[config.mk]
export PLATFORM = asap7
export DESIGN_NAME = alu_pipe
export DESIGN_NICKNAME = d
export VERILOG_FILES = /design/src/rtl/alu_pipe.sv
export SDC_FILE = /design/constraint.sdc
export NUM_CORES = 1
export LEC_CHECK = 0
export BUFFER_PORTS_ARGS = -buffer_cell BUFx2_ASAP7_75t_R
export CAP_MARGIN = 25
export CORE_ASPECT_RATIO = 1.75
export CORE_MARGIN = 1.5
export CORE_UTILIZATION = 30
export CORNER = BC
export CTS_BUF_LIST = BUFx8_ASAP7_75t_R
export CTS_CLUSTER_SIZE = 14
export DETAILED_ROUTE_END_ITERATION = 8
export PLACE_DENSITY = 0.51
export SYNTH_ARGS = -nofsm -noshare
export SYNTH_HDL_FRONTEND = slang
export SYNTH_SLANG_ARGS = --single-unit
[constraint.sdc]
# times in ps, capacitances in fF
create_clock -name clk -period 690 [get_ports clk]
set_clock_uncertainty 20 [all_clocks]
set_input_delay 103.5 -clock clk [delete_from_list [all_inputs] [get_ports clk]]
set_output_delay 103.5 -clock clk [all_outputs]
set_load 5 [all_outputs]
[src/rtl/alu_pipe.sv]
// alu_pipe: registered ALU with valid/ready handshake, status flags and accumulator operand.
// Opcode {C,S}: logic ops (C=0) pass/and/or/not, arithmetic ops (C=1) add/sub/inc/dec.
module alu_pipe #(
  parameter int WIDTH = 8
) (
  input  logic             clk,
  input  logic             rst_n,
  input  logic             in_valid,
  output logic             in_ready,
  input  logic             C,
  input  logic [1:0]       S,
  input  logic [WIDTH-1:0] A,
  input  logic [WIDTH-1:0] B,
  input  logic             acc_sel,
  input  logic             acc_clr,
  output logic             out_valid,
  input  logic             out_ready,
  output logic [WIDTH:0]   F,
  output logic             zero,
  output logic             ovf
);
  localparam logic [WIDTH:0] ONE = (WIDTH+1)'(1);
  logic [WIDTH-1:0] acc_q, x;
  logic [WIDTH:0]   f_d, f_q;
  logic             ovf_d, ovf_q, zero_q, valid_q, accept;
  assign in_ready  = !valid_q || out_ready;
  assign accept    = in_valid && in_ready;
  assign out_valid = valid_q;
  assign F         = f_q;
  assign zero      = zero_q;
  assign ovf       = ovf_q;
  always_comb begin
    x = acc_sel ? acc_q : A;
    case ({C, S})
      3'b000:  f_d = {1'b0, x};
      3'b001:  f_d = {1'b0, x & B};
      3'b010:  f_d = {1'b0, x | B};
      3'b011:  f_d = {1'b0, ~x};
      3'b100:  f_d = {1'b0, x} + {1'b0, B};
      3'b101:  f_d = {1'b0, x} - {1'b0, B};
      3'b110:  f_d = {1'b0, x} + ONE;
      default: f_d = {1'b0, x} - ONE;
    endcase
    ovf_d = C && (S == 2'b00 ? (x[WIDTH-1] == B[WIDTH-1]) && (f_d[WIDTH-1] != x[WIDTH-1]) :
                  S == 2'b01 ? (x[WIDTH-1] != B[WIDTH-1]) && (f_d[WIDTH-1] != x[WIDTH-1]) :
                  S == 2'b10 ? x == {1'b0, {(WIDTH-1){1'b1}}} :
                               x == {1'b1, {(WIDTH-1){1'b0}}});
  end
  // acc_clr wins over the accept update, but the accepted op already used the old acc via x
  always_ff @(posedge clk or negedge rst_n) begin
    if (!rst_n) begin
      valid_q <= 1'b0;
      f_q     <= '0;
      zero_q  <= 1'b0;
      ovf_q   <= 1'b0;
      acc_q   <= '0;
    end else begin
      if (accept) begin
        valid_q <= 1'b1;
        f_q     <= f_d;
        zero_q  <= f_d[WIDTH-1:0] == '0;
        ovf_q   <= ovf_d;
      end else if (out_ready) begin
        valid_q <= 1'b0;
      end
      if (acc_clr) acc_q <= '0;
      else if (accept) acc_q <= f_d[WIDTH-1:0];
    end
  end
endmodule
[asap7_excerpts/config.mk]
# From asap7/config.mk (excerpt)
# A value set with ?= is a default, which the design's own settings replace.
export DONT_USE_CELLS          = *x1p*_ASAP7* *xp*_ASAP7*
export DONT_USE_CELLS          += SDF* ICG*
export PLACE_DENSITY ?= 0.60
export MIN_ROUTING_LAYER       ?= M2
export MIN_CLK_ROUTING_LAYER   ?= M4
export MAX_ROUTING_LAYER       ?= M7
[asap7_excerpts/tech.lef]
# From asap7/lef/asap7_tech_1x_201209.lef (excerpt)
LAYER M1
  TYPE ROUTING ;
  DIRECTION VERTICAL ;
  PITCH 0.036 ;
  WIDTH 0.018 ;
END M1
LAYER M2
  TYPE ROUTING ;
  DIRECTION HORIZONTAL ;
  WIDTH 0.018 ;
  PITCH 0.045 0.036 ;
END M2
LAYER M3
  TYPE ROUTING ;
  DIRECTION VERTICAL ;
  PITCH 0.036 ;
  WIDTH 0.018 ;
END M3
LAYER M4
  TYPE ROUTING ;
  DIRECTION HORIZONTAL ;
  PITCH 0.048 ;
  WIDTH 0.024 ;
END M4
LAYER M5
  TYPE ROUTING ;
  DIRECTION VERTICAL ;
  PITCH 0.048 ;
  WIDTH 0.024 ;
END M5
LAYER M6
  TYPE ROUTING ;
  DIRECTION HORIZONTAL ;
  PITCH 0.064 ;
  WIDTH 0.032 ;
END M6
LAYER M7
  TYPE ROUTING ;
  DIRECTION VERTICAL ;
  PITCH 0.064 ;
  WIDTH 0.032 ;
  TYPE ROUTING ;
  DIRECTION VERTICAL ;
END M7
# From asap7/lef/asap7sc7p5t_28_R_1x_220121a.lef (excerpt)
SITE asap7sc7p5t
  CLASS CORE ;
  SIZE 0.054 BY 0.270 ;
END asap7sc7p5t
[asap7_excerpts/setRC.tcl]
# From asap7/setRC.tcl (excerpt)
# kohm/um and fF/um, for estimates until the routed wires are extracted.
set_layer_rc -layer M2 -resistance 4.62311E-02 -capacitance 1.84542E-01
set_layer_rc -layer M3 -resistance 3.63251E-02 -capacitance 1.53955E-01
set_layer_rc -layer M4 -resistance 2.03083E-02 -capacitance 1.89434E-01
set_layer_rc -layer M5 -resistance 1.93005E-02 -capacitance 1.71593E-01
set_layer_rc -layer M6 -resistance 1.18619E-02 -capacitance 1.76146E-01
set_layer_rc -layer M7 -resistance 1.25311E-02 -capacitance 1.47030E-01
set_wire_rc -signal -resistance 3.23151E-02 -capacitance 1.73323E-01
set_wire_rc -clock -resistance 5.13971E-02 -capacitance 1.44549E-01
[asap7_excerpts/cells.lib]
/* Excerpt of the cell library that the flow read, with its values unchanged. Cells: for some kinds
   of gate, the type with the most instances after synthesis of the first run. It also covers part
   of the worst setup path after layout of the first run. Some of that path's arcs have their delay
   table, with only the index points near the path's slews and loads. Where several tables fit an
   arc's edges, the slowest sets its delay; tables that set no delay on this path are left out.
   Units and nominal conditions, the same in each file, are given once. Other cells, attributes and
   tables are omitted. */
/* asap7/lib/NLDM/asap7sc7p5t_AO_RVT_FF_nldm_211120.lib.gz */
library (asap7sc7p5t_AO_RVT_FF_nldm_211120) {
  delay_model : table_lookup;
  capacitive_load_unit (1,ff);
  leakage_power_unit : "1pW";
  time_unit : "1ps";
  voltage_unit : "1V";
  nom_temperature : 0;
  nom_voltage : 0.77;
  operating_conditions (PVT_0P77V_0C) {
    process : 1;
    temperature : 0;
    voltage : 0.77;
  }
  lu_table_template (delay_template_7x7_x1) {
    variable_1 : input_net_transition;
    variable_2 : total_output_net_capacitance;
  }
  cell (AO21x1_ASAP7_75t_R) {
    area : 0.08748;
    leakage_power () {
      value : 82.0151;
    }
    pin (Y) {
      direction : output;
      function : "(A1 * A2) + (B)";
      timing () {
        related_pin : "B";
        timing_sense : positive_unate;
        timing_type : combinational;
        when : "(!A1 * A2)";
        cell_rise (delay_template_7x7_x1) {
          index_1 ("10, 20");
          index_2 ("1.44, 2.88, 5.76");
          values ( \
            "13.9384, 17.8686, 25.4949", \
            "16.1035, 20.0729, 27.7224" \
          );
        }
      }
    }
    pin (A1) {
      direction : input;
      capacitance : 0.620008;
    }
    pin (A2) {
      direction : input;
      capacitance : 0.634173;
    }
    pin (B) {
      direction : input;
      capacitance : 0.634463;
    }
  }
}
/* asap7/lib/NLDM/asap7sc7p5t_INVBUF_RVT_FF_nldm_220122.lib.gz */
library (asap7sc7p5t_INVBUF_RVT_FF_nldm_211120) {
  cell (INVx1_ASAP7_75t_R) {
    area : 0.04374;
    leakage_power () {
      value : 32.6162;
    }
    pin (Y) {
      direction : output;
      function : "!A";
    }
    pin (A) {
      direction : input;
      capacitance : 0.683716;
    }
  }
}
/* asap7/lib/NLDM/asap7sc7p5t_OA_RVT_FF_nldm_211120.lib.gz */
library (asap7sc7p5t_OA_RVT_FF_nldm_211120) {
  lu_table_template (delay_template_7x7_x1) {
    variable_1 : input_net_transition;
    variable_2 : total_output_net_capacitance;
  }
  cell (OAI21x1_ASAP7_75t_R) {
    area : 0.11664;
    pin (Y) {
      direction : output;
      function : "(!A1 * !A2) + (!B)";
      timing () {
        related_pin : "B";
        timing_sense : negative_unate;
        timing_type : combinational;
        when : "(!A1 * A2)";
        cell_fall (delay_template_7x7_x1) {
          index_1 ("20, 40");
          index_2 ("2.88, 5.76");
          values ( \
            "15.2334, 21.1872", \
            "19.3571, 26.8192" \
          );
        }
      }
    }
    pin (A1) {
      direction : input;
      capacitance : 1.23921;
    }
    pin (A2) {
      direction : input;
      capacitance : 1.07892;
    }
    pin (B) {
      direction : input;
      capacitance : 1.37889;
    }
  }
}
/* asap7/lib/NLDM/asap7sc7p5t_SIMPLE_RVT_FF_nldm_211120.lib.gz */
library (asap7sc7p5t_SIMPLE_RVT_FF_nldm_250407) {
  lu_table_template (delay_template_7x7) {
    variable_1 : input_net_transition;
    variable_2 : total_output_net_capacitance;
  }
  cell (FAx1_ASAP7_75t_R) {
    area : 0.20412;
    pin (CON) {
      direction : output;
      function : "(!A * !B) + (!A * !CI) + (!B * !CI)";
    }
    pin (SN) {
      direction : output;
      function : "(A * B * !CI) + (A * !B * CI) + (!A * B * CI) + (!A * !B * !CI)";
      timing () {
        related_pin : "CON";
        timing_sense : negative_unate;
        timing_type : combinational_fall;
        when : "(A * B * !CI)";
        cell_fall (delay_template_7x7) {
          index_1 ("20, 40, 80");
          index_2 ("0.72, 1.44");
          values ( \
            "10.9948, 13.9784", \
            "13.8285, 17.8343", \
            "17.2182, 22.5335" \
          );
        }
      }
    }
    pin (A) {
      direction : input;
      capacitance : 2.04328;
    }
    pin (B) {
      direction : input;
      capacitance : 2.24198;
    }
    pin (CI) {
      direction : input;
      capacitance : 1.65129;
    }
  }
  cell (NAND2x1_ASAP7_75t_R) {
    area : 0.08748;
    pin (Y) {
      direction : output;
      function : "(!A) + (!B)";
      timing () {
        related_pin : "A";
        timing_sense : negative_unate;
        timing_type : combinational;
        cell_rise (delay_template_7x7) {
          index_1 ("20, 40, 80, 160, 320");
          index_2 ("0.72, 1.44, 2.88");
          values ( \
            "12.2943, 14.6909, 18.764", \
            "16.4925, 19.5726, 24.8797", \
            "22.6271, 26.6672, 33.6571", \
            "31.9254, 37.2873, 46.4897", \
            "47.13, 54.009, 65.6682" \
          );
        }
      }
    }
    pin (A) {
      direction : input;
      capacitance : 1.07898;
    }
    pin (B) {
      direction : input;
      capacitance : 1.08055;
    }
  }
}
/* asap7/lib/NLDM/asap7sc7p5t_SEQ_RVT_FF_nldm_220123.lib */
library (asap7sc7p5t_SEQ_RVT_FF_nldm_220123) {
  cell (DFFASRHQNx1_ASAP7_75t_R) {
    area : 0.37908;
    leakage_power () {
      value : 190.671;
    }
    pin (QN) {
      direction : output;
      function : "IQN";
    }
    pin (CLK) {
      direction : input;
      capacitance : 0.503152;
    }
    pin (D) {
      direction : input;
      capacitance : 0.623429;
    }
    pin (RESETN) {
      direction : input;
      capacitance : 0.802909;
    }
    pin (SETN) {
      direction : input;
      capacitance : 1.16446;
    }
    ff (IQN,IQNN) {
      clear : "!SETN";
      clocked_on : "CLK";
      next_state : "!D";
      preset : "!RESETN";
    }
  }
}
Word-level counts from Yosys, hierarchy flattened
Index checks and enable logic that the tools add are counted.
{"block": "totals", "register_bits": 20, "input_bits": 25, "output_inout_bits": 13, "word_cells": 45}
{"block": "classes", "add_sub_neg": 4, "eq_ne": 13, "mux": 9, "n_bitwise": 3, "reduce_logical": 11}
{"op": "$pmux W9 S7", "n": 1}
{"op": "$mux W8", "n": 3}
{"op": "$add A8 B1 Y9 const B", "n": 1}
{"op": "$add A8 B8 Y9", "n": 1}
{"op": "$eq A3 B3 Y1 const B", "n": 3}
{"op": "$sub A8 B1 Y9 const B", "n": 1}
{"op": "$sub A8 B8 Y9", "n": 1}
{"op": "$and A8 B8 Y8", "n": 1}
{"op": "$eq A8 B7 Y1 const B", "n": 1}
{"op": "$eq A8 B8 Y1 const B", "n": 1}
{"op": "$logic_not A8 Y1", "n": 1}
{"op": "$not A8 Y8", "n": 1}
{"op": "$or A8 B8 Y8", "n": 1}
{"op": "$eq A3 B2 Y1 const B", "n": 2}
{"op": "$mux W1", "n": 5}
{"op": "$logic_and A1 B1 Y1", "n": 4}
{"op": "$reduce_bool A2 Y1", "n": 2}
{"op": "$eq A3 B1 Y1 const B", "n": 1}
{"op": "$logic_not A3 Y1", "n": 1}
{"op": "$eq A2 B1 Y1 const B", "n": 1}
{"op": "$eq A2 B2 Y1 const B", "n": 1}
{"op": "$logic_not A2 Y1", "n": 1}
{"op": "$ne A1 B1 Y1", "n": 2}
{"op": "$eq A1 B1 Y1", "n": 1}
{"op": "other kinds (2)", "n": 2}

Logic depth before layout (Yosys ltp)
Gate-level depths: netlist of the first run.
{"block": "depth", "ltp_word": 8, "mapped_depth": 15}

Least setup slack after synthesis of the first run
OpenSTA, ideal clock, no wires.
{"block": "synth_timing", "kind": "input -> register", "from": "in S[0]", "to": "reg zero_q (netlist: zero)", "setup_time_ps": 14.9, "t_arrival_ps": 389.7, "required_ps": 655.1, "slack_ps": 265.4, "path_stages": 15, "path_cell_list": "BUFx3 BUFx2 BUFx2 NAND3x1 AO21x1 AOI21x1 FAx1 INVx1 OA211x2 MAJx2 OA21x2 OA31x2 XNOR2x2 OA21x2 AO32x2"}
{"block": "synth_between", "elab_chain_len": 3, "elab_cells_between_ends": 9, "classes_between": "eq/ne: 6; mux: 1; reduce/logical: 2"}
{"item": "start: declaration", "line_no": "11", "text": "input logic [1:0] S,"}
{"item": "$eq A3 B3 Y1, or another cell as far along", "line_no": "34", "text": "case ({C, S})"}
{"item": "$pmux W9 S7 (*)", "line_no": "34"}
{"item": "$logic_not A8 Y1 (*)", "line_no": "61", "text": "zero_q <= f_d[WIDTH-1:0] == '0;"}
{"item": "end signal: assignment", "line_no": "54", "text": "zero_q <= 1'b0;"}
{"item": "end signal: assignment", "line_no": "61"}
{"item": "end: declaration", "line_no": "25", "text": "logic ovf_d, ovf_q, zero_q, valid_q, accept;"}
Every way passes the cells marked *; elsewhere a longest branch is shown, timed or not.
A chain may end at the register's enable or synchronous reset.

Worst setup path after layout of the first run
{"block": "layout_timing", "from": "in acc_sel", "to": "reg zero_q (netlist: zero)"}
{"block": "layout_between", "elab_chain_len": 4, "elab_cells_between_ends": 10, "classes_between": "add/sub: 4; mux: 2; bitwise: 3; reduce/logical: 1"}
{"item": "start: declaration", "line_no": "14", "text": "input logic acc_sel,"}
{"item": "$mux W8 (*)", "line_no": "33", "text": "x = acc_sel ? acc_q : A;"}
{"item": "$sub A8 B1 Y9, or another cell as far along", "line_no": "42", "text": "default: f_d = {1'b0, x} - ONE;"}
{"item": "$pmux W9 S7 (*)", "line_no": "34"}
{"item": "$logic_not A8 Y1 (*)", "line_no": "61"}
Marks and branches as above.

The excerpt's cells in the synthesized netlist of the first run
{"cell": "INVx1", "n": 30, "area_um2": 1.312}
{"cell": "AO21x1", "n": 24, "area_um2": 2.100}
{"cell": "DFFASRHQNx1", "n": 20, "area_um2": 7.582}
{"cell": "NAND2x1", "n": 19, "area_um2": 1.662}
{"cell": "OAI21x1", "n": 13, "area_um2": 1.516}
{"cell": "FAx1", "n": 2, "area_um2": 0.408}
{"cell": "types not in the excerpt (36)", "n": 160, "area_um2": 18.677}
{"cell": "total", "n": 268, "area_um2": 33.257}

Worst setup path after layout of the first run, arc by arc
Extracted parasitics: loads include the wires, and delays are computed at the effective capacitance, not at the whole load.
{"block": "layout_path_start", "kind": "input -> register", "input_arrival_ps": 103.5}
{"cell": "BUFx2", "arc": "A -> Y", "edges": "rise -> rise", "input_wire_delay_ps": 0.1, "in_slew_ps": 0.2, "load_fF": 4.18, "arc_delay_ps": 15.3}
{"cell": "INVx1", "arc": "A -> Y", "edges": "rise -> fall", "input_wire_delay_ps": 0.3, "in_slew_ps": 16.1, "load_fF": 17.64, "arc_delay_ps": 44.5}
{"cell": "NAND2x1", "arc": "A -> Y", "edges": "fall -> rise", "input_wire_delay_ps": 1.1, "in_slew_ps": 96.6, "load_fF": 1.61, "arc_delay_ps": 29.7}
{"cell": "OAI21x1", "arc": "B -> Y", "edges": "rise -> fall", "input_wire_delay_ps": 0.2, "in_slew_ps": 31.6, "load_fF": 4.70, "arc_delay_ps": 21.7}
{"cell": "INVx1", "arc": "A -> Y", "edges": "fall -> rise", "input_wire_delay_ps": 0.6, "in_slew_ps": 40.7, "load_fF": 1.56, "arc_delay_ps": 15.9}
{"cell": "AO21x1", "arc": "B -> Y", "edges": "rise -> rise", "input_wire_delay_ps": 0.1, "in_slew_ps": 19.4, "load_fF": 1.91, "arc_delay_ps": 17.2}
{"cell": "FAx1", "arc": "CI -> CON", "edges": "rise -> fall", "input_wire_delay_ps": 0.2, "in_slew_ps": 15.8, "load_fF": 3.61, "arc_delay_ps": 26.1}
{"cell": "FAx1", "arc": "CI -> CON", "edges": "fall -> rise", "input_wire_delay_ps": 0.2, "in_slew_ps": 43.6, "load_fF": 2.02, "arc_delay_ps": 31.8}
{"cell": "FAx1", "arc": "CON -> SN", "edges": "rise -> fall", "input_wire_delay_ps": 0.0, "in_slew_ps": 43.9, "load_fF": 1.36, "arc_delay_ps": 17.8}
{"cell": "NAND2x1", "arc": "B -> Y", "edges": "fall -> rise", "input_wire_delay_ps": 0.2, "in_slew_ps": 34.9, "load_fF": 1.07, "arc_delay_ps": 14.1}
{"cell": "AOI221x1", "arc": "A1 -> Y", "edges": "rise -> fall", "input_wire_delay_ps": 0.1, "in_slew_ps": 23.8, "load_fF": 3.84, "arc_delay_ps": 30.9}
{"cell": "NAND2x1", "arc": "A -> Y", "edges": "fall -> rise", "input_wire_delay_ps": 0.3, "in_slew_ps": 58.8, "load_fF": 0.72, "arc_delay_ps": 19.4}
{"cell": "OR3x1", "arc": "C -> Y", "edges": "rise -> rise", "input_wire_delay_ps": 0.1, "in_slew_ps": 19.7, "load_fF": 1.78, "arc_delay_ps": 17.6}
{"cell": "NOR3x1", "arc": "C -> Y", "edges": "rise -> fall", "input_wire_delay_ps": 0.3, "in_slew_ps": 13.4, "load_fF": 0.80, "arc_delay_ps": 12.2}
{"cell": "AO32x2", "arc": "A3 -> Y", "edges": "fall -> fall", "input_wire_delay_ps": 0.1, "in_slew_ps": 13.5, "load_fF": 0.82, "arc_delay_ps": 27.6}
{"block": "layout_capture", "t_arrival_ps": 449.0, "required_ps": 699.5, "slack_ps": 250.5}

==> metrics.md, run 1 <==
| Metric | Value |
|---|---|
| CTS Root Cell | BUFx8 |
| DIE WIDTH | 11.0 um |
| Leak Pwr | 19.8 nW |
| Total negative setup slack | 0 ps |
| Setup bufs post-CTS | 0 |
| H-tree depth | 1 |
| CTS tree | built |
| Fin crit period | 439 ps |
| Pre-CTS WS | ~210 ps |
| Min-delay src | F[0] |
| End of the worst hold path | F[0] |
| Kind of critical path | input port to register |
| CP arrival | 449 ps |
| Mapped Area | 33.3 um2 |
| Fraction of layout cells with a size suffix above 1 | 38.1% |
| Syn. warnings | 1 |
| M4 routed WL | 33 um |
| Cell variety after synth | 42 |
| R2R cell count | 11 |
| Hold buffer count at CTS | 0 |
| Worst-path clk slew | around 11 ps |
| Post-Syn Instances | between 200 and 300 |
| M3 WL | slightly below 400 um |
| Largest net degree at the start of global routing | 29 |
| Ys flop type | DFFASRHQNx1 |
| Core ar. | 109 um2 |
| Starting Density | ~30% |
| Crit Reg-Reg Startpoint | acc_q[0] |
| Routed len/inst | 1.76 um |
| VDD IR-drop max | 0.000685 V |
| Final nets | 340 |
| Fin crit share | 63.7% |
| GR Overflow Total | 0 |
| Post-CTS sizing | 0 |
| Layout Area Growth over Synthesis | 17.6% |
| Clock sink count | 20 |
| Post-route ant nets | 0 |
| Worst Hold Class | register to register |
| M4 usage | less than 1% |
| Vias | between 2000 and 2500 |
| Total track usage | 4.87% |
| Seq cells post-synth | 20 |
| FP Rows | 51 |
| RSZ-0062 raised after global routing | no |
| Longest Clk Path Bufs | 2 |
| Cell depth of the worst hold path | 1 |
| Pwr dens | around 4600 nW/um2 |
| Slew Viols, Final | 0 |
| Critical R2R Capture | zero |
| I/O Buffers | 37 |
| Tot Pwr | roughly 180 uW |
| Startpoint types | input port |
| Design area | about 39 um2 |
| DP Area | about 38 um2 |
| Register area share after synthesis | 22.8% |
| Die footprint | 186 um2 |
| Avg Inst Size Synth | 0.124 um2 |
| Fill count | 602 |
| First-pass DRT Iterations | 4 |
| Drt drc | 0 |
| MaxCap Viol Count | 0 |
| GPL Wtd Cong | 0.515 |
| First DRT Iteration DRCs | 56 |
| R2r setup slk | 357 ps |
| CTS Buf Count | 3 |
| Skew-Pair Late Insertion Delay | about 35 ps |
| Headroom to the max-slew limit | 60.7% |
| Wire length on M2 | approximately 270 um |
| Grt peak-use layer | M3 |
| Vias in the first global route | 2360 |
| Actual slew at the worst max-slew pin | 126 ps |
| CP required | 700 ps |
| M3 usage in global routing | 10.8% |
| Async SR Flop Fraction | 100% |
| Fmax | 2.28 GHz |
| CP endpoint kind | register |
| N_diodes | 0 |
| Chip height | 16.9 um |
| M2 Usage GRT | 9.78% |
| Final setup vio count | 0 |
| IO Pins | 38 |
| Final setup margin | roughly 250 ps |
| Hpwl dp | 611 um |
| First-pass GRT wire length | 1180 um |
| Via-per-instance ratio | approximately 6.0 |
| Max FO, Critical Path | 16 |
| Final Hold Fails | 0 |
| Drt total wl | 730 um |
| Outcome | finished clean |
-- routing by layer --
| metal | up-vias | part of all wire (%) |
|---|---|---|
| M1 | 1002 | - |
| M2 | 1373 | 37 |
| M3 | 88 | 53 |
| M4 | 29 | 4.5 |
| M5 | 0 | 4.9 |
| M6 | 0 | 0 |
| M7 | - | 0 |
-- Yosys cell counts, types with 3 or more instances --
cell	n	area, um2
NAND2x1	19	1.66
OA211x2	13	1.52
OA31x2	5	1.09
OR2x2	10	0.875
AOI21x1	13	1.52
AO21x1	24	2.10
AND2x2	14	1.22
DFFASRHQNx1	20	7.58
AND3x1	3	0.262
XNOR2x1	3	0.525
OA21x2	12	1.22
OR3x1	11	0.962
OAI21x1	13	1.52
BUFx2	11	0.802
INVx1	30	1.31
BUFx3	3	0.262
XNOR2x2	8	1.28
NOR2x1	10	0.875
AO31x2	3	0.700
AND4x1	5	0.510
AOI211x1	6	1.05
-- power by group --
| group | internal [mW] | switching (mW) | total [mW] |
|---|---|---|---|
| sequential | 0.0416 | 0.00373 | 0.0454 |
| clock | 0.0262 | 0.0148 | 0.0410 |
| combinational | 0.0423 | 0.0513 | 0.0936 |
-- sequential cells by signal, indices dropped and copies added, names as in the netlist --
register   cells
F              9
ovf            1
acc_q          8
zero           1
out_valid      1
-- final cells by class --
cell class / count / area [um2] / share of cell area [%]
sequential: 20 / 7.58 / 19.4
timing repair buffer: 37 / 2.70 / 6.90
inverter: 32 / 1.43 / 3.65
clock buffer: 4 / 0.700 / 1.79
multi-input combinational: 199 / 22.8 / 58.4
tap: 102 / 2.97 / 7.61
tie: 20 / 0.875 / 2.24
-- worst max-delay path by stage --
| stage | start | end | slack (ps) | depth (start not counted) |
|---|---|---|---|---|
| detailed placement | acc_sel | zero | 212 | 14 |
| floorplan | S[0] | zero | 265 | 15 |
| finish | acc_sel | zero | 251 | 14 |
| global route | acc_sel | zero | 234 | 14 |
| CTS | acc_sel | zero | 248 | 14 |
| global placement | acc_sel | zero | 214 | 14 |
-- worst max-delay path, stage by stage --
cell	delay [ps]
BUFx2	15
INVx1	45
NAND2x1	30
OAI21x1	22
INVx1	16
AO21x1	17
FAx1	26
FAx1	50
NAND2x1	14
AOI221x1	31
NAND2x1	19
OR3x1	18
NOR3x1	12
AO32x2	28
-- layout by cell type (no fill, tap or decap), drive strengths merged, types with 2 or more instances in the layout --
cell	instances
AND2	14
AND3	3
AND4	5
AND5	2
AO21	25
AO221	2
AO31	3
AO32	3
AOI21	13
AOI211	6
AOI221	2
BUF	41
DFFASRHQN	20
FA	2
INV	32
NAND2	19
NOR2	10
NOR3	2
OA21	12
OA211	13
OA31	5
OAI21	13
OR2	10
OR3	13
OR4	2
TIEHI	20
XNOR2	11
XOR2	2
-- kinds of logic after synthesis --
group	synth area share [%]
AOI/OAI and AO/OA	37.8
adders and majority gates	1.62
DFF	22.8
other	0.132
buffers and inverters	8.37
and+or+nand+nor	22.9
xor gates and xnor gates	6.40
-- metrics by stage --
step | hold WS [ps] | std cells | util, %
after floorplan | 17.0 | 287 | -
after global placement | 18.2 | 410 | 35.1
after detailed placement | 18.4 | 410 | 35.1
after CTS | 18.6 | 414 | 35.8
after global routing | 19.7 | 414 | 35.8
final | 18.3 | 414 | 35.8
(Power assumes the default switching activity.)
==> run 2, diff against run 1 <==
Settings changed: ABC_AREA from default to 1.
Clock period 690 ps to 435 ps, I/O delays scaled along.
==> run 2 against run 1 <==
Routed wire length grew 13%. Synthesized area up 3.0%. Worst hold slack lost 0.29 ps. Via count up 4.7%. Critical path type unchanged. Register-to-register slack worse by 230 ps. Largest power group unchanged. Clock power rose by 30%. Design area grew 2.6%. Cell count is 11% higher. Critical endpoint unchanged.
==> metrics.md, run 2 <==
| Metric | Value |
|---|---|
| Headroom to the max-slew limit | 78.7% (+18 points) |
| CTS tree | built |
| Vias | 2609 (+4.7%) |
| Dpl cells | 458 (+12%) |
| Clock sink count | 20 (unchanged) |
| GR Overflow Total | 0 (unchanged) |
| Avg Inst Size Synth | 0.110 um2 (-12%) |
| Die footprint | 190 um2 (+2.3%) |
| Mapped Area | 34.3 um2 (+3.0%) |
| Drt drc | 0 (unchanged) |
| Largest net degree at the start of global routing | 21 (-28%) |
| Starting Density | 30.9% (+0.50 points) |
| Final setup margin | 87.6 ps (-163 ps) |
| Hpwl dp | 737 um (+21%) |
| Commonest cells post-synth | INVx1 (57), AO21x1 (39), NAND2x1 (33) |
| CP arrival | 357 ps (-92 ps) |
| First-pass DRT Iterations | 4 (unchanged) |
| Syn. warnings | 1 (unchanged) |
| Cell variety after synth | 35 (-17%) |
| Fin crit share | approximately four fifths |
| Drt total wl | 828 um (+13%) |
| Wire length on M2 | 266 um (-1.1%) |
| H-tree depth | 1 (unchanged) |
| MaxCap Viol Count | 0 (unchanged) |
| Final Hold Fails | 0 (unchanged) |
| M4 routed WL | 29 um (-12%) |
| Pre-CTS WS | 55.9 ps (-156 ps) |
| Seq cells post-synth | 20 (unchanged) |
| Longest Clk Path Bufs | 2 (unchanged) |
| Ranking of synthesized cells by area | DFFASRHQNx1 (22%), AO21x1 (10%), AOI21x1 (8.5%) |
| Post-Syn Instances | 312 (+16%) |
| VDD IR-drop max | 0.00104 V (+52%) |
| Final setup vio count | 0 (unchanged) |
| M3 WL | 500 um (+28%) |
| Post-synth top area cell | DFFASRHQNx1 |
| Layout Area Growth over Synthesis | 17.1% |
| Crit path top cell by count | NAND2x1 |
| CP max-delay cell | FAx1 |
| Max FO, Critical Path | 16 (unchanged) |
| Ys flop type | DFFASRHQNx1 |
| RSZ-0062 raised after global routing | no |
| Most frequent cells in the layout | INVx1 (57), AO21x1 (39), BUFx2 (37) |
| Fraction of layout cells with a size suffix above 1 | 25.6% (-13 points) |
| Finished Layout Cells | 461 (+11%) |
| Fin crit period | ~350 ps |
| Startpoint types | input port |
| Most common cell in the netlist | INVx1 |
| Core Util, Final | 36.2% (+0.44 points) |
| Max FFs per register | 9 (unchanged) |
| DIE WIDTH | 11.1 um (+1.1%) |
| CTS Buf Count | 3 (unchanged) |
| Total track usage | 5.40% (+0.54 points) |
| Area share of the largest cell type after synthesis | 22.1% (-0.67 points) |
| CP Buf/Inv Count | 3 (unchanged) |
| FP Rows | 51 (unchanged) |
| IO Pins | 38 (unchanged) |
| Pwr dens | 6880 nW/um2 (+50%) |
| Post-route ant nets | 0 (unchanged) |
| Slew Viols, Final | 0 (unchanged) |
| Tot Pwr | 276 uW (+53%) |
| N_diodes | 0 (unchanged) |
| Crit path max-delay family | compound AO/OA/AOI/OAI gates |
| GPL Wtd Cong | 0.513 (-0.41%) |
| CP endpoint kind | register |
| Actual slew at the worst max-slew pin | 68.1 ps (-57.8 ps) |
| Chip height | 17.1 um (+1.2%) |
| Core ar. | 111 um2 (+1.4%) |
| Setup bufs post-CTS | 0 (unchanged) |
| Crit path cell chain | BUFx2 > INVx8 > AOI21x1 > INVx3 > AOI221x1 > FAx1 > FAx1 > OA21x2 > OA211x2 > AND2x2 > NAND2x1 > NOR3x1 > NAND2x1 > NOR2x1 > NAND2x1 > OAI21x1 |
| First DRT Iteration DRCs | 26 (-54%) |
| Async SR Flop Fraction | 100% (unchanged) |
| Commonest non-fill, non-tap cell in the layout | INVx1 |
| Register area share after synthesis | 22.1% (-0.67 points) |
| Kind of critical path | input port to register |
| DP Area | 39.6 um2 (+3.1%) |
| First-pass GRT wire length | 1310 um (+11%) |
| R2r setup slk | 124 ps (-233 ps) |
| I/O Buffers | 37 (unchanged) |
| Outcome | finished clean |
| Post-CTS sizing | 0 (unchanged) |
| Leak Pwr | 19.8 nW (-0.22%) |
| Hold_ws | 18.0 ps (-0.294 ps) |
| CP required | 444 ps (-255 ps) |
| Final nets | 388 (+14%) |
| Slowest stage delay, CP | 45 ps (-5 ps) |
| Vias in the first global route | 2577 (+9.2%) |
| Worst Hold Class | input port to async pin |
| CTS Root Cell | BUFx8 |
| Design area | 40.1 um2 (+2.6%) |
| Hold buffer count at CTS | 0 (unchanged) |
| Routed len/inst | 1.80 um (+1.9%) |
| Skew-Pair Late Insertion Delay | 34 ps (about the same) |
| Worst-path clk slew | 11 ps (about the same) |
| Fmax | between 2 and 3 GHz |
| Total negative setup slack | 0 ps (unchanged) |
| Via-per-instance ratio | 5.66 (-6.0%) |
[run 2: cell count changes after synthesis, sizes merged, moves of 6 or more]
cell,delta
OR2,-8
AOI21,+12
AOI211,-6
OR3,-12
OAI21,+7
NOR2,+25
INV,+31
AO21,+16
OA211,-11
NAND2,+17
XNOR2,-11
[run 2: kinds of logic after synthesis]
family                   after synthesis  synth area share [%]
AO/OA/AOI/OAI                        109                  33.8
XOR/XNOR                               7                  3.28
adder cells (fa/ha/maj)                2                  1.19
buffers and inverters                 75                  12.0
flip-flops                            20                  22.1
other                                  1                 0.128
AND/OR/NAND/NOR                       98                  27.4
[run 2: cell type report]
class / count / area, um2
well taps: 102 / 2.97
repair buffers: 37 / 2.70
flip-flops and latches: 20 / 7.58
fillers: 634 / 70.7
inverters: 63 / 2.95
multi-input cells: 216 / 22.5
clock buffers: 3 / 0.525
tie cells: 20 / 0.875
[run 2: report_power, final]
part | leakage (nW) | internal [mW] | switching [mW]
clock network | 0.457 | 0.0313 | 0.0219
logic | 17.1 | 0.0588 | 0.0946
registers | 2.21 | 0.0644 | 0.00517
[run 2: routing by layer]
metal  GRT usage, %  up-vias
M7                0        -
M1                -     1075
M2             9.23     1425
M6                0        0
M3             13.8       83
M5             2.06        2
M4            0.401       24
[run 2: path summary, 6_finish.rpt]
kind,start,endpoint,cells past startpoint
setup / recovery,C,zero,16
hold / removal,rst_n,F[2],1
setup reg to reg,acc_q[0],zero,13
hold reg to reg,F[4],F[4],1
max in group asynchronous,rst_n,ovf,1
min in group clk,F[4],F[4],1
==> run 3, diff against run 2 <==
Settings changed: ABC_AREA 1 to 0, PLACE_DENSITY 0.51 to 0.53.
Clock period 435 ps to 280 ps, I/O delays scaled along.
==> run 3 against run 2 <==
The run now ends with negative setup slack unresolved. Sequential power up 61%. Cell count up 2.0%. Die area down 2.3%. Non-clock buffer count up 56. Largest cell class unchanged. Critical path depth down 3. Global-route usage down 0.19 points. First-iteration DRC count up 92%. Register-to-register slack worse by 150 ps. Setup slack worse by 120 ps.
==> metrics.md, run 3 (synthesis results as in run 1) <==
| Metric | Value |
|---|---|
| Final setup margin | -28.0 ps (-116 ps) |
| VDD IR-drop max | 0.00183 V (+76%) |
| Core Util, Final | 40.4% (+4.2 points) |
| RSZ-0062 raised after global routing | yes |
| CTS Buf Count | 3 (unchanged) |
| Slew Viols, Final | 0 (unchanged) |
| Clock power share | 21.1% (+1.8 points) |
| N_diodes | 0 (unchanged) |
| Die footprint | 186 um2 (-2.3%) |
| Hold_ws | 2.79 ps (-15.2 ps) |
| IO Pins | 38 (unchanged) |
| Startpoint types | register |
| First-pass DRT Iterations | 3 (-1) |
| Longest Clk Path Bufs | 2 (unchanged) |
| Hpwl dp | 690 um (-6.4%) |
| Vias | 2684 (+2.9%) |
| Worst Hold Class | input port to register |
| Headroom to the max-slew limit | 79.5% (+0.79 points) |
| Fin crit share | 110% |
| I/O Buffers | 37 (unchanged) |
| GPL Wtd Cong | 0.541 (+5.4%) |
| Crit path max-delay family | compound AO/OA/AOI/OAI gates |
| Fraction of layout cells with a size suffix above 1 | 48.4% (+23 points) |
| Fmax | 3.25 GHz |
| CTS tree | built |
| Drt total wl | 771 um (-6.9%) |
| Fin crit period | 308 ps |
| FP Rows | 51 (unchanged) |
| H-tree depth | 1 (unchanged) |
| P_sw | 179 uW (+47%) |
| Most frequent cells in the layout | BUFx3 (53), BUFx2 (38), INVx1 (28) |
| Total negative setup slack | -201 ps (-201 ps) |
| Drt drc | 0 (unchanged) |
| CP Buf/Inv Count | 3 (unchanged) |
| Max FFs per register | 9 (unchanged) |
| Sw Ratio | 37.5% (-6.6 points) |
| Kind of critical path | register to register |
| MaxCap Viol Count | 0 (unchanged) |
| CP max-delay cell | DFFASRHQNx1 |
| Tot Pwr | 477 uW (+73%) |
| Failing checks | negative setup slack |
| Clock sink count | 20 (unchanged) |
| Vias in the first global route | 2555 (-0.85%) |
| Chip height | 16.9 um (-1.2%) |
| Leak Pwr | 24.1 nW (+22%) |
| Total track usage | 5.21% (-0.19 points) |
| Final setup vio count | 13 (+13) |
| Layout Area Growth over Synthesis | 32.8% |
| CTS Root Cell | BUFx8 |
| Final nets | 396 (+2.1%) |
| Actual slew at the worst max-slew pin | 65.5 ps (-2.53 ps) |
| Post-route ant nets | 0 (unchanged) |
| Largest net degree at the start of global routing | 21 (unchanged) |
| CP arrival | 309 ps (-48 ps) |
| GR Overflow Total | 0 (unchanged) |
| Pint | 298 uW (+93%) |
| Outcome | finished with violations |
| Via-per-instance ratio | 5.71 (+0.90%) |
| First-pass GRT wire length | 1250 um (-5.0%) |
| CP endpoint kind | register |
| CP required | 281 ps (-163 ps) |
| Sequential group share of total power | 23.4% (-1.8 points) |
| Starting Density | 30.4% (-0.50 points) |
| Routed len/inst | 1.64 um (-8.7%) |
| Comb pwr share | 55.4% (about the same) |
| Core ar. | 109 um2 (-1.3%) |
| Design area | 44.2 um2 (+10%) |
| Slowest stage delay, CP | 46 ps (about the same) |
| Final Hold Fails | 0 (unchanged) |
| Skew-Pair Late Insertion Delay | 35 ps (about the same) |
| Crit path cell chain | OAI21x1 > INVx1 > AO21x1 > FAx1 > BUFx3 > FAx1 > BUFx3 > XNOR2x2 > XNOR2x2 > OAI21x1 > OR3x1 > NOR3x1 > AO32x2 |
| Commonest non-fill, non-tap cell in the layout | BUFx3 |
| Pwr dens | 10800 nW/um2 (+57%) |
| DIE WIDTH | 11.0 um (-1.1%) |
| First DRT Iteration DRCs | 50 (+92%) |
| Max FO, Critical Path | 3 (-13) |
| Worst-path clk slew | 12 ps (about the same) |
| DP Area | 43.1 um2 (+8.9%) |
## run 3: changes by cell type in the layout (fill, tap and decap cells not counted), moves of 6 or more
cell and delta:
OR3x1 +11, XNOR2x2 +8, OAI21x1 -7, NOR2x1 -22
BUFx3 +53, AO21x1 -16, NAND2x1 -14, AOI211x1 +6
AOI21x1 -12, INVx1 -29, OR2x2 +8, OA211x2 +11
## run 3: metrics by stage
stage          instances  setup WS (ps)
2_1_floorplan        287          -50.9
3_3_place_gp         462          -54.0
3_5_place_dp         462          -58.2
4_1_cts              469          -29.4
5_1_grt              470          -37.7
6_report             470          -28.0
## run 3: path summary, 6_finish.rpt
path,startpoint,to,slack [ps],cells past startpoint
worst max register to register,acc_q[0],zero,-28,13
min in group asynchronous,rst_n,F[1],5,2
worst max-delay path,acc_q[0],zero,-28,13
worst min register to register,F[0],F[0],19,1
max in group asynchronous,rst_n,ovf,220,2
worst min-delay path,acc_clr,acc_q[1],3,2
## run 3: cell type report
class | instances | area (um2)
Fill cell | 596 | 65.1
Tap cell | 102 | 2.97
Tie cell | 20 | 0.875
Inverter | 32 | 1.49
Clock buffer | 4 | 0.700
Multi-Input combinational cell | 199 | 22.9
Sequential cell | 20 | 7.58
Timing Repair Buffer | 93 | 7.70
## run 3: routing by layer
metal	wire, um	track usage [%]	vias up
M1	-	-	1115
M2	258	9.10	1461
M3	455	13.0	83
M4	26	0.661	25
M5	31	1.98	0
M6	0	0	0
M7	0	0	-
## run 3: power groups by stage
stage / registers [mW] / clock network, mW / logic [mW]
after floorplan: 0.112 / 0 / 0.200
after detailed placement: 0.114 / 0 / 0.262
after CTS: 0.112 / 0.101 / 0.265
after global placement: 0.114 / 0 / 0.261
final: 0.112 / 0.101 / 0.264
after global routing: 0.113 / 0.103 / 0.276
## run 3: repair_timing
| action | CTS | global route |
|---|---|---|
| gates resized for setup | 1 | 1 |
| setup buffers | 2 | 1 |
| hold buffers | 1 | 0 |
| pin swaps | 10 | 7 |
| endpoints found under the hold margin | 20 | 0 |
| endpoints found under the setup margin | 11 | 13 |
